**src/rtl/chip_select_pkg.sv**
```systemverilog
// Shared types and constants for the chip-select controller:
// FSM state encoding, wait-counter width and region descriptors.
package chip_select_pkg;

    localparam int unsigned WAIT_W = 4;

    typedef enum logic [1:0] {
        ST_IDLE,
        ST_ACCESS,
        ST_DONE,
        ST_ERROR
    } state_t;

    typedef struct packed {
        logic [31:0]       base;
        logic [31:0]       limit;
        logic [WAIT_W-1:0] wait_cycles;
    } region_t;

    function automatic int unsigned sel_width(input int unsigned n);
        return (n > 1) ? $clog2(n) : 1;
    endfunction

endpackage

```
**src/rtl/chip_select_ctrl_region_decoder.sv**
```systemverilog
// Combinational priority decoder: reports whether the address falls in any
// region and the lowest-index region that contains it.
module region_decoder
    import chip_select_pkg::*;
#(
    parameter int unsigned N_REG  = 2,
    parameter int unsigned ADDR_W = 19,
    parameter int unsigned SEL_W  = 1
) (
    input  logic [ADDR_W-1:0]        i_address,
    input  region_t [N_REG-1:0]      i_regions,
    output logic                     o_hit,
    output logic [SEL_W-1:0]         o_idx
);

    logic [31:0] w_addr;

    // Ascending scan that stops updating after the first hit gives lowest-index priority.
    always_comb begin
        w_addr = 32'(i_address);
        o_hit  = 1'b0;
        o_idx  = '0;
        for (int unsigned i = 0; i < N_REG; i++) begin
            if (!o_hit && (w_addr >= i_regions[i].base) && (w_addr <= i_regions[i].limit)) begin
                o_hit = 1'b1;
                o_idx = SEL_W'(i);
            end
        end
    end

endmodule

```
**src/rtl/chip_select_ctrl.sv**
```systemverilog
// Address-decoded chip-select controller: per-region chip selects and write
// strobes with programmable wait states, registered read data and error count.
module chip_select_ctrl
    import chip_select_pkg::*;
#(
    parameter int unsigned ADDR_W            = 19,
    parameter int unsigned DATA_W            = 32,
    parameter int unsigned N_REG             = 2,
    parameter int unsigned REG_BASE  [N_REG] = '{0, 64},
    parameter int unsigned REG_LIMIT [N_REG] = '{63, 127},
    parameter int unsigned REG_WAIT  [N_REG] = '{0, 2}
) (
    input  logic                          clk,
    input  logic                          rst_n,
    input  logic                          req,
    input  logic [ADDR_W-1:0]             address,
    input  logic                          memWrite,
    input  logic [N_REG*DATA_W-1:0]       rdata_i,
    output logic [N_REG-1:0]              cs_o,
    output logic [N_REG-1:0]              we_o,
    output logic [sel_width(N_REG)-1:0]   memSel,
    output logic [DATA_W-1:0]             rdata_o,
    output logic                          ack,
    output logic                          err,
    output logic                          busy,
    output logic [7:0]                    err_cnt
);

    localparam int unsigned SEL_W = sel_width(N_REG);

    state_t             r_state;
    state_t             w_next;
    logic [SEL_W-1:0]   r_region;
    logic               r_write;
    logic [WAIT_W-1:0]  r_wait;
    logic [SEL_W-1:0]   r_mem_sel;
    logic [DATA_W-1:0]  r_rdata;
    logic [7:0]         r_err_cnt;

    region_t [N_REG-1:0] w_regions;
    logic               w_hit;
    logic [SEL_W-1:0]   w_idx;
    logic               w_last;
    logic [DATA_W-1:0]  w_rd_sel;

    always_comb begin
        w_regions = '0;
        for (int unsigned i = 0; i < N_REG; i++) begin
            w_regions[i].base        = 32'(REG_BASE[i]);
            w_regions[i].limit       = 32'(REG_LIMIT[i]);
            w_regions[i].wait_cycles = WAIT_W'(REG_WAIT[i]);
        end
    end

    region_decoder #(
        .N_REG  (N_REG),
        .ADDR_W (ADDR_W),
        .SEL_W  (SEL_W)
    ) u_decoder (
        .i_address (address),
        .i_regions (w_regions),
        .o_hit     (w_hit),
        .o_idx     (w_idx)
    );

    assign w_last   = (r_wait == '0);
    assign w_rd_sel = rdata_i[r_region*DATA_W +: DATA_W];

    always_ff @(posedge clk or negedge rst_n) begin
        if (!rst_n) begin
            r_state <= ST_IDLE;
        end else begin
            r_state <= w_next;
        end
    end

    always_comb begin
        w_next = r_state;
        case (r_state)
            ST_IDLE:   if (req) w_next = w_hit ? ST_ACCESS : ST_ERROR;
            ST_ACCESS: if (w_last) w_next = ST_DONE;
            ST_DONE:   w_next = ST_IDLE;
            ST_ERROR:  w_next = ST_IDLE;
            default:   w_next = ST_IDLE;
        endcase
    end

    // Error count advances on entry to ERROR so it is already visible during the err pulse.
    always_ff @(posedge clk or negedge rst_n) begin
        if (!rst_n) begin
            r_region  <= '0;
            r_write   <= 1'b0;
            r_wait    <= '0;
            r_mem_sel <= '0;
            r_rdata   <= '0;
            r_err_cnt <= '0;
        end else if (r_state == ST_IDLE && req) begin
            if (w_hit) begin
                r_region  <= w_idx;
                r_write   <= memWrite;
                r_wait    <= w_regions[w_idx].wait_cycles;
                r_mem_sel <= w_idx;
            end else if (r_err_cnt != 8'hFF) begin
                r_err_cnt <= r_err_cnt + 8'd1;
            end
        end else if (r_state == ST_ACCESS) begin
            if (w_last) begin
                if (!r_write) r_rdata <= w_rd_sel;
            end else begin
                r_wait <= r_wait - WAIT_W'(1);
            end
        end
    end

    always_comb begin
        cs_o = '0;
        we_o = '0;
        if (r_state == ST_ACCESS) begin
            cs_o[r_region] = 1'b1;
            we_o[r_region] = r_write && w_last;
        end
    end

    assign ack     = (r_state == ST_DONE) || (r_state == ST_ERROR);
    assign err     = (r_state == ST_ERROR);
    assign busy    = (r_state != ST_IDLE);
    assign memSel  = r_mem_sel;
    assign rdata_o = r_rdata;
    assign err_cnt = r_err_cnt;

endmodule

```
**config.mk**
```make
export PLATFORM = ihp-sg13g2
export DESIGN_NAME = chip_select_ctrl
export DESIGN_NICKNAME = d
export VERILOG_FILES = /design/src/rtl/chip_select_pkg.sv /design/src/rtl/chip_select_ctrl_region_decoder.sv /design/src/rtl/chip_select_ctrl.sv
export SDC_FILE = /design/constraint.sdc
export NUM_CORES = 1
export LEC_CHECK = 0
export BUFFER_PORTS_ARGS = -buffer_cell sg13g2_buf_1
export CORE_MARGIN = 25
export CORE_UTILIZATION = 40
export CTS_CLUSTER_SIZE = 5
export DETAILED_ROUTE_END_ITERATION = 16
export GPL_TIMING_DRIVEN = 0
export PLACE_DENSITY_LB_ADDON = 0.08
export SYNTH_ARGS = -nofsm -noshare
export SYNTH_HDL_FRONTEND = slang
export SYNTH_HIERARCHICAL = 1
export SYNTH_SLANG_ARGS = --single-unit
```
**constraint.sdc**
```tcl
create_clock -name clk -period 2.2 [get_ports clk]
set_input_delay 0.11 -clock clk [delete_from_list [all_inputs] [get_ports clk]]
set_output_delay 0.11 -clock clk [all_outputs]
set_load 0.005 [all_outputs]
```
==> results.cfg, run 1 <==
[die]
die_x_um = 187
start_util = 0.416
placementRows = 35
ios = 135
dieHeight_um = 187
n_tap_cell = 0
dieArea_sq_mm = 0.0348
core-area_sq_mm = 0.0180

[pwr]
power.switching_uw = 859
clockPowerShare = 0.100
p_int_mw = 2.47
combinationalPowerShare = 0.342
powerDensity_mw_per_mm2 = 321
cellLeakagePower_nw = 516
switching_share = 0.258
p_seq_frac = 0.557
vdd_drop_max_mv = 5.32
p_total_mw = 3.33

[clocking]
clock_path_buffers = 2
cts_buffers = 9
cts_root_buffer = buf_4
ctsHoldBuffers = 0
cts_resized = 0
cts_tree = built
clock_latency_ps = 220
post-cts-setup-buffers = 0
path_clk_slew_ps = 50
cts_sinks = 48
htreeDepth = 3

[synthesis]
yosysSeqAreaShare = 0.315
yosysTopAreaCell = dfrbpq_1
ys_ff_latch = 48
yosysTopAreaCellShare = 0.315
synth_cells = 503
synthTopCellsByArea = dfrbpq_1 31%, mux2_1 16%, nand2b_1 4.6%
syn_avg_cell_area_sq_um = 14.9
synth_cell_types = 40
yosys_warnings = 4
synth_area_sq_mm = 0.00747

[route]
wl_metal4_um = 346
wl_um = 18100
post_drt_wl_per_cell_um = 20.3
vias_per_cell = 4.71
drtIter0Drc = 183
via_count = 4199
wl_metal2_um = 9390
ant_nets = 0
first_pass_iters = 6
dr_wl_metal3_um = 8370
drc = 0

[global_route]
busiest_layer = Metal2
antenna_found_initial = 0
grt_pass1_wl_um = 26900
globalRouteOverflowTotal = 0
use_metal2 = 0.166
first_global_vias = 4190
use_metal4 = 0.000781
track_usage = 0.0673
grt.metal3_usage = 0.108
grt_max_degree = 9

[timing]
period_share = 0.910
period_minus_slack_ps = 2000
setup_viol = 0
worstMarginPinSlew_ps = 270
relSlewSlack = 0.892
maxClockFrequency_mhz = 499
drv_fanout = 0
fin_skew_ps = 3.47
final-hold-violation-count = 0
finalWorstSetupSlack_ps = 198
finalSetupTns_ps = 0
rsz0062_at_grt = false
maxSlewViolCount = 0

[worst_setup_path]
cpMostUsedCell = a221oi_1
cp_max_fo = 8
slowest_stage = a221oi_1
crit_arrival_ps = 2110
worst_ep_required_time_ps = 2310
worstSetupStartpointType = input pin
crit_buf_inv = 2
cpLargestDelayFamily = simple AND/OR/NAND/NOR gates
endpoint_kind = register
cp_slowest_stage_delay_ps = 200
worstPathCellList = buf_8 -> buf_1 -> xor2_1 -> a221oi_1 -> a221oi_1 -> or2_1 -> nand4_1 -> a221oi_1 -> nor3_2 -> or2_2 -> nand2b_1 -> nor3_2 -> and3_1 -> mux2_1
worstSetupPathType = in -> reg

[cells_and_area]
fin_nets = 981
final_area_sq_mm = 0.0104
drive_gt1_frac = 0.0460
fin_util = 0.576
syn2layout_area_growth_pct = 38.7
diodes = 0

[outcome]
status = completed

[placement]
placed_area_sq_mm = 0.0102
portBuffers = 129
dpl.hpwl_um = 15700
place_ws_ps = -76.8
place.gp.congestion = 0.598

[hold_path]
hold_path.class = in -> reg

[flow_run]
maxCapViolations = 0
path summary, 6_finish.rpt:
kind | end | slack [ps] | start | cells past startpoint
setup / recovery | err_cnt[6] | 200 | address[2] | 14
hold / removal | r_write | 80 | memWrite | 2
max in group asynchronous | rdata_o[18] | 1660 | rst_n | 3
min in group asynchronous | rdata_o[23] | 230 | rst_n | 2
hold reg to reg | r_wait[3] | 310 | r_wait[3] | 1
setup reg to reg | rdata_o[18] | 670 | r_state[0] | 7
layout by cell type (no fill, tap or decap):
master and n:
a21o_1 4, a21oi_1 31, a21oi_2 1, a221oi_1 18, a22oi_1 7, and2_1 2, and3_1 3, and4_1 1
buf_1 153, buf_2 2, buf_4 12, buf_8 6, dfrbpq_1 48, inv_1 34, inv_2 2, mux2_1 66
mux2_2 2, nand2_1 27, nand2_2 1, nand2b_1 38, nand2b_2 2, nand3_1 12, nand3b_1 3, nand4_1 17
nor2_1 25, nor2_2 3, nor2b_1 35, nor2b_2 1, nor3_1 5, nor3_2 2, nor4_1 17, nor4_2 5
o21ai_1 37, or2_1 4, or2_2 2, or4_1 2, tiehi 33, tielo 199, xnor2_1 11, xor2_1 19
registers in the layout (all words and copies together) (netlist names):
register,count
err_cnt,8
memSel,1
r_state,2
r_wait,4
r_write,1
rdata_o,32
cells in the mapped netlist, drive strengths merged:
cell type	instances
nand2	28
and2	2
a22oi	7
xor2	19
buf	14
dfrbpq	48
or4	2
nor3	7
inv	36
nand2b	40
and4	1
xnor2	11
a221oi	18
nand4	17
a21o	4
tielo	1
and3	3
a21oi	32
nand3	12
or2	6
nand3b	3
nor2	28
o21ai	37
nor4	22
nor2b	36
tiehi	1
mux2	68
final cells by class:
type / count / area [sq um]
Sequential cell: 48 / 2350
Buffer: 14 / 225
Fill cell: 1034 / 7610
Multi-Input combinational cell: 403 / 4680
Timing Repair Buffer: 150 / 1090
Tie cell: 232 / 1680
Clock buffer: 9 / 131
Inverter: 36 / 200
worst register-to-register path: stages, from the launching register on:
cell and delay, ps:
dfrbpq_1 180, buf_1 150, nor2b_2 160, nand3_1 150
nor2_2 220, buf_8 130, buf_1 210, mux2_1 220
power groups by stage:
stage / logic (mW) / registers [mW] / clock network [mW]
after floorplan: 0.687 / 1.87 / 0
after global placement: 1.10 / 1.86 / 0
after detailed placement: 1.13 / 1.88 / 0
after CTS: 1.14 / 1.86 / 0.338
after global routing: 1.26 / 1.89 / 0.364
final: 1.14 / 1.86 / 0.333
routing by layer:
layer,share of wire,up-vias
Metal1,-,2385
Metal2,0.52,1743
Metal3,0.46,68
Metal4,0.019,3
Metal5,0.00022,-
per-stage QoR:
stage	instances	hold WS, ps
finish	892	84.1
global placement	862	289
CTS	892	77.2
global route	892	76.9
floorplan	733	207
detailed placement	883	296
kinds of logic (layout without fill, tap and decap cells):
kind of cell	after synthesis	in the layout	share of synthesized area
XOR/XNOR	30	30	0.0583
flip-flops	48	48	0.315
other	2	232	0.00194
multiplexers	68	68	0.166
buffers and inverters	50	209	0.0568
AO/OA/AOI/OAI	98	98	0.136
AND/OR/NAND/NOR	207	207	0.266
(Power assumes the default switching activity.)
==> run 2, diff against run 1 <==
--- a/config.mk
+++ b/config.mk
@@ -7,7 +7,7 @@
 export LEC_CHECK = 0
 export BUFFER_PORTS_ARGS = -buffer_cell sg13g2_buf_1
 export CORE_MARGIN = 25
-export CORE_UTILIZATION = 40
+export CORE_UTILIZATION = 55
 export CTS_CLUSTER_SIZE = 5
 export DETAILED_ROUTE_END_ITERATION = 16
 export GPL_TIMING_DRIVEN = 0
==> results.cfg, run 2 (synthesized netlist as in run 1, its figures left out) <==
[timing]
maxSlewViolCount = 0
holdWs_ps = 96.1
fin_skew_ps = 4.42
rsz0062_at_grt = false
finalSetupTns_ps = 0
period_share = 0.902
drv_fanout = 0
maxClockFrequency_mhz = 504
setup_viol = 0
final-hold-violation-count = 0
period_minus_slack_ps = 1980
worstMarginPinSlew_ps = 328
relSlewSlack = 0.869

[pwr]
combinationalPowerShare = 0.345
switching_share = 0.262
p_seq_frac = 0.558
p_int_mw = 2.47
vdd_drop_max_mv = 5.14
clockPowerShare = 0.097
power.switching_uw = 877
powerDensity_mw_per_mm2 = 323
cellLeakagePower_nw = 228

[clocking]
htreeDepth = 3
path_clk_slew_ps = 40
clock_path_buffers = 2
cts_resized = 0
post-cts-setup-buffers = 0
cts_root_buffer = buf_4
ctsHoldBuffers = 0
cts_buffers = 9
clock_latency_ps = 230
cts_sinks = 48
cts_tree = built

[die]
dieArea_sq_mm = 0.0277
die_x_um = 167
core-area_sq_mm = 0.0131
placementRows = 30
start_util = 0.569
n_tap_cell = 0
dieHeight_um = 167
ios = 135

[route]
ant_nets = 0
drc = 0
via_count = 4420
wl_um = 18700
first_pass_iters = 4
drtIter0Drc = 254
vias_per_cell = 4.96
post_drt_wl_per_cell_um = 21.0

[cells_and_area]
multiInputGateArea_sq_mm = 0.00468
fillers = 575
final_area_sq_mm = 0.0104
seq_area_sq_mm = 0.00235
diodes = 0
fin_cells = 891
mostFrequentLayoutCells = 199 x tielo, 152 x buf_1, 66 x mux2_1
drive_gt1_frac = 0.0460
syn2layout_area_growth_pct = 38.6
largest_reg_flops = 32
final_common_cell = tielo
fin_nets = 980

[placement]
place.gp.congestion = 0.595
place_inst = 881
placed_area_sq_mm = 0.0102
portBuffers = 129
dpl.hpwl_um = 15800

[global_route]
globalRouteOverflowTotal = 0
grt_pass1_wl_um = 29400
grt_max_degree = 11
track_usage = 0.0907
antenna_found_initial = 0
first_global_vias = 4473

[worst_setup_path]
crit_arrival_ps = 2090
r2r_start = r_state[0]
worstSetupPathType = in -> reg
setup.worst_path.start = address[16]
worstSetupStartpointType = input pin
cp_max_fo = 8
endpoint_kind = register
worst_ep_required_time_ps = 2310

[hold_path]
min-delay-start = memWrite
hold_path.class = in -> reg

[outcome]
status = completed

[flow_run]
maxCapViolations = 0
[run 2: power by group through the flow]
stage                     clock [mW]  combinational (mW)  sequential, mW
after floorplan                    0               0.687            1.87
after global placement             0                1.07            1.86
after detailed placement           0                1.13            1.88
after CTS                      0.330                1.15            1.87
after global routing           0.359                1.28            1.90
final                          0.326                1.15            1.87
[run 2: final timing paths]
check                      cells after the start  slack, ps          end
setup reg to reg                               7        640   rdata_o[2]
setup / recovery                              12        220   err_cnt[6]
min in group asynchronous                      2        240  rdata_o[29]
max in group asynchronous                      4       1390   rdata_o[7]
hold / removal                                 2        100      r_write
hold reg to reg                                1        300    r_wait[3]
[run 2: per-stage QoR]
step / worst slack [ps] / power (mW) / util
floorplan: 456 / 2.55 / -
global placement: 27.1 / 2.93 / 0.768
detailed placement: 3.98 / 3.01 / 0.779
CTS: 234 / 3.35 / 0.789
global route: 61.6 / 3.53 / 0.789
finish: 216 / 3.35 / 0.789
[run 2: layer usage]
| layer | track usage | share of wire | vias to the layer above | wire length, um |
|---|---|---|---|---|
| Metal3 | 0.129 | 0.40 | 143 | 7430 |
| Metal4 | 0.00669 | 0.053 | 4 | 981 |
| Metal2 | 0.241 | 0.55 | 1890 | 10200 |
| Metal5 | 0 | 0.00096 | - | 18 |
| Metal1 | - | - | 2383 | - |
[run 2: cell type report]
cell class	count	share of cell area
Buffer	14	0.0217
Clock buffer	9	0.0126
Inverter	36	0.0193
Multi-Input combinational cell	403	0.452
Sequential cell	48	0.227
Tie cell	232	0.163
Timing Repair Buffer	149	0.104
[run 2: worst max-delay path, stage by stage]
cell and delay (ps):
buf_4 60, buf_1 160, xor2_1 140, nor4_1 280, nand3_1 200, a221oi_1 220, nor3_2 70, or2_2 160
nand2b_1 140, nor3_2 200, and3_1 190, mux2_1 160
